--- config.mk ---
export PLATFORM = ihp-sg13g2
export DESIGN_NAME = pc_sequencer
export DESIGN_NICKNAME = d
export VERILOG_FILES = /design/src/rtl/pc_sequencer_pkg.sv /design/src/rtl/pc_sequencer_next_pc.sv /design/src/rtl/pc_sequencer.sv
export SDC_FILE = /design/constraint.sdc
export NUM_CORES = 1
export LEC_CHECK = 0
export BUFFER_PORTS_ARGS = -buffer_cell sg13g2_buf_2
export CORE_MARGIN = 20
export CORE_UTILIZATION = 45
export CTS_CLUSTER_DIAMETER = 80
export DETAILED_ROUTE_END_ITERATION = 10
export PLACE_DENSITY = 0.71
export RECOVER_POWER = 50
export SLEW_MARGIN = 10
export SYNTH_ARGS = -nofsm -noshare
export SYNTH_HDL_FRONTEND = slang
export SYNTH_SLANG_ARGS = --single-unit
--- constraint.sdc ---
create_clock -name clk -period 2.3 [get_ports clk]
set_input_delay 0.23 -clock clk [delete_from_list [all_inputs] [get_ports clk]]
set_output_delay 0.23 -clock clk [all_outputs]
set_load 0.01 [all_outputs]
--- src/rtl/pc_sequencer_pkg.sv ---
// Shared constants for the program-counter sequencer: branch-type codes,
// FSM state encoding and the PC width.
package pc_sequencer_pkg;

  localparam int PC_W = 32;

  localparam logic [2:0] BR_NONE  = 3'b000;
  localparam logic [2:0] BR_PCREL = 3'b100;
  localparam logic [2:0] BR_JALR  = 3'b101;

  typedef enum logic [1:0] {
    ST_RESET = 2'd0,
    ST_FETCH = 2'd1,
    ST_EXEC  = 2'd2,
    ST_HALT  = 2'd3
  } state_e;

endpackage

--- src/rtl/pc_sequencer_next_pc.sv ---
// Combinational next-PC selection: sequential, PC-relative or register-relative
// target, plus a flag for a target that is not word aligned.
module next_pc_calc
  import pc_sequencer_pkg::*;
(
  input  logic [PC_W-1:0] pc,
  input  logic [PC_W-1:0] imm,
  input  logic [PC_W-1:0] rs1_val,
  input  logic [2:0]      br_type,
  input  logic            br_taken,
  output logic [PC_W-1:0] next_pc,
  output logic            misalign
);

  logic [PC_W-1:0] jalr_sum;

  always_comb begin
    jalr_sum = rs1_val + imm;
    next_pc  = pc + PC_W'(4);
    if (br_taken) begin
      case (br_type)
        BR_PCREL: next_pc = pc + imm;
        // jalr drops bit 0 of the sum; bit 1 can still leave it misaligned
        BR_JALR:  next_pc = {jalr_sum[PC_W-1:1], 1'b0};
        default:  next_pc = pc + PC_W'(4);
      endcase
    end
    misalign = |next_pc[1:0];
  end

endmodule

--- src/rtl/pc_sequencer.sv ---
// PC register, fetch handshake FSM and instruction latch for the single-cycle
// core; a misaligned redirect parks the block in HALT until reset.
module pc_sequencer
  import pc_sequencer_pkg::*;
#(
  parameter logic [31:0] RESET_PC = 32'h0000_0000
) (
  input  logic              clk,
  input  logic              rst,
  output logic              imem_req,
  output logic [PC_W-1:0]   imem_addr,
  input  logic              imem_ack,
  input  logic [31:0]       imem_rdata,
  output logic [31:0]       instr,
  output logic              instr_valid,
  input  logic              exec_done,
  input  logic              stall,
  input  logic [2:0]        br_type,
  input  logic              br_taken,
  input  logic [PC_W-1:0]   imm,
  input  logic [PC_W-1:0]   rs1_val,
  output logic [PC_W-1:0]   pc,
  output logic [PC_W-1:0]   link_addr,
  output logic              misalign
);

  state_e          state_reg, state_next;
  logic [PC_W-1:0] pc_reg, pc_next;
  logic [31:0]     instr_reg, instr_next;
  logic            instr_valid_reg, instr_valid_next;
  logic            misalign_reg, misalign_next;

  logic [PC_W-1:0] calc_pc;
  logic            calc_misalign;

  next_pc_calc u_next_pc (
    .pc       (pc_reg),
    .imm      (imm),
    .rs1_val  (rs1_val),
    .br_type  (br_type),
    .br_taken (br_taken),
    .next_pc  (calc_pc),
    .misalign (calc_misalign)
  );

  always_comb begin
    state_next       = state_reg;
    pc_next          = pc_reg;
    instr_next       = instr_reg;
    instr_valid_next = 1'b0;
    misalign_next    = misalign_reg;
    case (state_reg)
      ST_RESET: state_next = ST_FETCH;
      ST_FETCH: begin
        if (imem_ack) begin
          instr_next       = imem_rdata;
          instr_valid_next = 1'b1;
          state_next       = ST_EXEC;
        end
      end
      ST_EXEC: begin
        if (exec_done && !stall) begin
          // a bad target keeps the PC of the offending instruction
          if (calc_misalign) begin
            misalign_next = 1'b1;
            state_next    = ST_HALT;
          end else begin
            pc_next    = calc_pc;
            state_next = ST_FETCH;
          end
        end
      end
      ST_HALT: state_next = ST_HALT;
      default: state_next = ST_RESET;
    endcase
  end

  always_ff @(posedge clk) begin
    if (rst) begin
      state_reg       <= ST_RESET;
      pc_reg          <= RESET_PC;
      instr_reg       <= '0;
      instr_valid_reg <= 1'b0;
      misalign_reg    <= 1'b0;
    end else begin
      state_reg       <= state_next;
      pc_reg          <= pc_next;
      instr_reg       <= instr_next;
      instr_valid_reg <= instr_valid_next;
      misalign_reg    <= misalign_next;
    end
  end

  assign imem_req    = (state_reg == ST_FETCH);
  assign imem_addr   = pc_reg;
  assign pc          = pc_reg;
  assign link_addr   = pc_reg + PC_W'(4);
  assign instr       = instr_reg;
  assign instr_valid = instr_valid_reg;
  assign misalign    = misalign_reg;

endmodule

Word level (Yosys, flattened, before mapping):

Index checks and enable logic that the tools add are counted.

* register bits after elaboration: 68
* output and inout bits: 131

* equality and inequality tests: 7
* reductions and logical operators: 9
* add/sub/neg operators: 3
* mux-type cells: 7
* bitwise operators: 2

Operators with widths (count)
* $add 32x32->32: 2
* $pmux 32 s2: 1
* $add 32x3->32 const B: 1
* $mux 32: 1
* $pmux 2 s4: 1
* $eq 3x3->1 const B: 2
* $mux 2: 3
* $reduce_and 3->1: 2
* $eq 2x2->1 const B: 2
* $reduce_and 2->1: 2
* $reduce_or 2->1: 2
* $eq 2x1->1 const B: 1
* $logic_not 2->1: 1
* $ne 2x1->1 const B: 1
* $ne 2x2->1 const B: 1
* $not 1->1: 2
* $logic_and 1x1->1: 1
* $logic_not 1->1: 1
* $mux 1: 1

Logic depth before layout (Yosys ltp):

* depth after elaboration: 7
* mapped depth: 17

Modules after synthesis:

Synthesis repeated with hierarchy kept, for this count alone.

* cell total of the unflattened synthesis: 1201
* area total of the unflattened synthesis: 14434.8 sq um

Modules (own cells, without submodules)
* next_pc_calc: cells each 823, sequential area each 0.0 sq um, area an instance 8294.3 sq um, times used 1
* pc_sequencer: cells each 378, sequential area each 3331.2 sq um, area an instance 6140.5 sq um, times used 1

Worst setup path before layout:

Ideal clock, no wire load.

* path type: input port to flip-flop
* from: in imm[1]
* to: reg pc_reg[31], in the netlist imem_addr[31]
* arrival time: 2.087 ns
* library setup time: 0.127 ns
* slack: 0.087 ns
* cell stages on the path: 16
* cell sequence: buf_16 a22oi_1 a221oi_1 or3_1 buf_4 a221oi_1 buf_4 nand3_1 buf_4 and4_2 nor4_2 a221oi_1 nor3_2 xnor2_1 mux2_1 o21ai_1

* longest elaborated chain between the ends: 6
* elaborated cells between the ends (all ways): 7
* those cells by class: 2 x add/sub; 2 x mux; 1 x bitwise; 2 x reduce/logical

Ends and longest elaborated chain
* from (decl): RTL line pc_sequencer.sv:20 `input logic [PC_W-1:0] imm,`
* $add 32x32->32, on equally long branches: RTL line pc_sequencer_next_pc.sv:18, pc_sequencer_next_pc.sv:22
* $pmux 32 s2 (*): RTL line pc_sequencer_next_pc.sv:21 `case (br_type)`
* $mux 32 (*): RTL line pc_sequencer_next_pc.sv:20 `if (br_taken) begin`
* $reduce_or 2->1: RTL line pc_sequencer_next_pc.sv:28 `misalign = |next_pc[1:0];`
* $not 1->1 (no source line)
* $reduce_and 3->1 (no source line)
* to (signal assigned): RTL line pc_sequencer.sv:87 `pc_reg <= pc_next;`
* to (decl): RTL line pc_sequencer.sv:28 `logic [PC_W-1:0] pc_reg, pc_next;`

Mark *: on every way between the ends. The rest lies on a longest branch, timed or not.
A chain may end at the register's enable or synchronous reset.

Worst setup path in the final report:

* from: reg pc_reg[7], in the netlist imem_addr[7]
* to: out link_addr[31]

* longest elaborated chain between the ends: 1

Ends and longest elaborated chain
* $add 32x3->32: RTL line pc_sequencer.sv:97 `assign link_addr = pc_reg + PC_W'(4);`
* to (decl): RTL line pc_sequencer.sv:23 `output logic [PC_W-1:0] link_addr,`

No other way between the ends.

==> results.tsv <==
stage	metric	value	unit
synth	synth unique cells	35	
sta	Worst-Margin Slew	384	ps
die	core box area	0.0309	sq mm
sta	pins over their fanout limit	1	
finish	share of layout cells above drive strength 1	16.7	%
worst_setup_path	CP cell instances	and3_1 -> nand4_1 -> buf_2 -> or3_1 -> nor3_2 -> nand3_1 -> nor2_2 -> nand4_1 -> buf_1 -> xnor2_1 -> buf_2	
finish	Filler Cell Count	1824	
clocking	CTS root buf	buf_8	
global_route	initial antenna violation count	0	
worst_setup_path	Critical R2R Launch	imem_addr[1]	
die	die area	0.0476	sq mm
clocking	Num CTS Buffers	17	
sta	RSZ-0062 raised after global routing	yes	
worst_setup_path	Critical R2R Capture	imem_addr[31]	
run_status	failing checks	fanout limit	
finish	most frequent cells in the layout	232 x buf_1, 211 x buf_2, 109 x o21ai_1, 102 x xnor2_1	
global_route	Metal3 GRT Util	17.8	%
synth	flops & latches, synth	68	
worst_setup_path	Max Fanout on Critical Path	5	
worst_setup_path	CP delay by family, top	simple AND/OR/NAND/NOR gates	
worst_setup_path	CP Data Arrival Time	2000	ps
finish	Multi-input gate area	0.00914	sq mm
route	drt first-iter violations	517	
finish	commonest non-fill, non-tap cell in the layout	buf_1	
clocking	Max Root-Sink Buffers	2	
worst_setup_path	CP startpoint kind	register	
finish	final instance area	0.0179	sq mm
worst_setup_path	Reg2Reg Setup Slack	100	ps
clocking	CTS tree	done	
die	row count	46	
die	I/O Pins	236	
placed_design	Port Buffers	235	
synth	synth warn	1	
finish	fin util	57.9	%
worst_setup_path	Worst setup EP type	output pin	
finish	Layout Nets	1660	
sta	Slew Viols, Final	0	
route	DRC viols	0	
global_route	total track usage	11.0	%
sta	Max Freq	448	MHz
synth	cell count after synthesis	1178	
hold_path	min-delay src	imem_rdata[13]	
synth	Main synth FF type	dfrbpq_1	
finish	Area Overhead vs Synth	25.2	%
global_route	Metal4 usage	0.332	%
global_route	GRT Metal2 Usage	26.9	%
die	Tapcell Cnt	0	
clocking	H-tree levels	4	
route	routed via count	9271	
hold_path	Hold Crit Endpoint	instr[13]	
sta	post-route minimum period	2230	ps
finish	final std cells w/o fill	1565	
sta	hold slack	113	ps
route	final WL	40500	um
clocking	CTS Sinks	68	
sta	final setup vio count	0	
run_status	status	finished, violations left	
placed_design	placed cell count	1514	
hold_path	worst hold stages	3	
synth	Avg Inst Size Synth	12.1	sq um
die	Die X	218	um
flow_run	reported max-cap violation count	0	
route	vias per cell	5.92	
global_route	largest net degree at the start of global routing	17	
clocking	clock slew at reported path FFs	30	ps
route	post-DR wirelength/cell	25.9	um
synth	register area share after synthesis	23.3	%
route	TritonRoute pass-1 iters	5	
hold_path	worst min path class	in2reg	
worst_setup_path	slowest stage cell, crit path	dfrbpq_1	
finish	antenna fix cells	0	
global_route	gr busiest metal	Metal2	
sta	Final Hold Fails	0	
worst_setup_path	Worst EP required	2070	ps
placed_design	DPL Wire Length	33700	um
sta	Final period util	97.1	%
finish	FF/Latch Area	0.00334	sq mm
worst_setup_path	max incr delay on CP	230	ps
power_and_ir_drop	Power Total	3.82	mW
die	Initial Util	46.3	%
sta	Worst Skew	14.0	ps
global_route	vias in the first global route	8950	
placed_design	Final Wtd Congestion	0.607	
power_and_ir_drop	Pleak	896	nW
clocking	later-pin clock latency in the skew report	300	ps
route	Post-DRT Antenna Nets	0	
power_and_ir_drop	maximum vdd drop	9.07	mV
worst_setup_path	CP Class	reg2out	
synth	Synth Cell Area	0.0143	sq mm
sta	Rel. slew slack	84.7	%
power_and_ir_drop	power per cell area	213	mW/mm^2
placed_design	placed cell areas	0.0168	sq mm
global_route	first-pass GRT wire length	61300	um
worst_setup_path	Reg2Reg Depth	15	
die	Die Ht	218	um
worst_setup_path	Buf/Inv on CP	3	
global_route	Congestion Overflow GR	0	
layout make-up:
cell class	instances	area share, %
multi-input cells	875	51.1
repair buffers	447	20.5
flip-flops and latches	68	18.7
clock buffers	17	4.19
tie cells	68	2.76
inverters	78	2.38
clock inverters	12	0.365
where the power goes:
group          internal [mW]  switching (mW)
clock                   1.06           0.458
combinational          0.264           0.379
sequential              1.65          0.0136
total                   2.97           0.850
cells by family (layout without fill, tap and decap cells):
logic type                count (synthesis)  after routing  synth area share [%]
and+or+nand+nor                         411            411                  25.9
AOI/OAI and AO/OA                       325            325                  23.4
buffers and inverters                   234            554                  13.2
xor gates and xnor gates                137            137                  13.9
DFF                                      68             68                  23.3
muxes                                     2              2                 0.254
other                                     1             68                0.0508
worst register-to-register path, stage by stage (launching register included):
cell and delay, ps:
dfrbpq_2 190, a22oi_1 120, a221oi_1 90, or3_1 210, a221oi_1 140, buf_2 130
nand3_1 110, buf_2 120, buf_8 80, and3_1 90, nor3_2 170, a221oi_1 140
nor3_2 120, xnor2_1 110, mux2_1 180, o21ai_1 70
worst max-delay path by stage:
stage,from,to,slack (ps),cells past startpoint
3_3_place_gp,imm[0],imem_addr[31],-40,16
3_5_place_dp,imm[0],imem_addr[31],-40,16
2_1_floorplan,imm[1],imem_addr[31],90,16
6_report,imem_addr[7],link_addr[31],70,11
5_1_grt,imem_addr[7],link_addr[31],-80,11
4_1_cts,imem_addr[3],link_addr[31],3,11
synth_stat cells (4+ instances only):
cell / n / area share (%)
nor3_2: 5 / 0.57
and3_1: 18 / 1.6
nor3_1: 42 / 2.7
o21ai_1: 109 / 6.9
nand3_1: 43 / 2.7
buf_4: 21 / 2.1
nor4_1: 20 / 1.5
a22oi_1: 70 / 5.3
nand2b_1: 15 / 0.95
nand4_1: 11 / 0.84
xor2_1: 35 / 3.6
buf_8: 7 / 1.2
a21o_1: 29 / 2.6
a21oi_1: 87 / 5.5
nor2b_1: 12 / 0.76
or3_1: 4 / 0.36
and2_1: 32 / 2.0
nand2_1: 79 / 4.0
or2_1: 21 / 1.3
nand3b_1: 9 / 0.80
dfrbpq_1: 68 / 23
buf_2: 12 / 0.76
inv_1: 77 / 2.9
and4_1: 4 / 0.41
xnor2_1: 102 / 10
buf_1: 115 / 5.8
nor2_1: 91 / 4.6
a221oi_1: 30 / 3.0
through the flow:
| step | worst slack [ps] | setup TNS, ps |
|---|---|---|
| detailed placement | -43.6 | -79.9 |
| floorplan | 86.7 | 0 |
| global placement | -36.8 | -56.9 |
| global route | -83.4 | -348 |
| finish | 67.1 | 0 |
| CTS | 2.69 | 0 |
repair_timing:
item | 4_1_cts | 5_1_grt
hold buffers | 0 | 0
pin swaps | 3 | 29
setup buffers | 3 | 19
resized for setup | 2 | 29
setup endpoints to repair | 9 | 22
layer usage:
metal,wire [um],part of all wire [%]
Metal2,20400,50
Metal3,18500,46
Metal4,1570,3.9
Metal5,4,0.0099
Power figures use the tool's default switching activity.
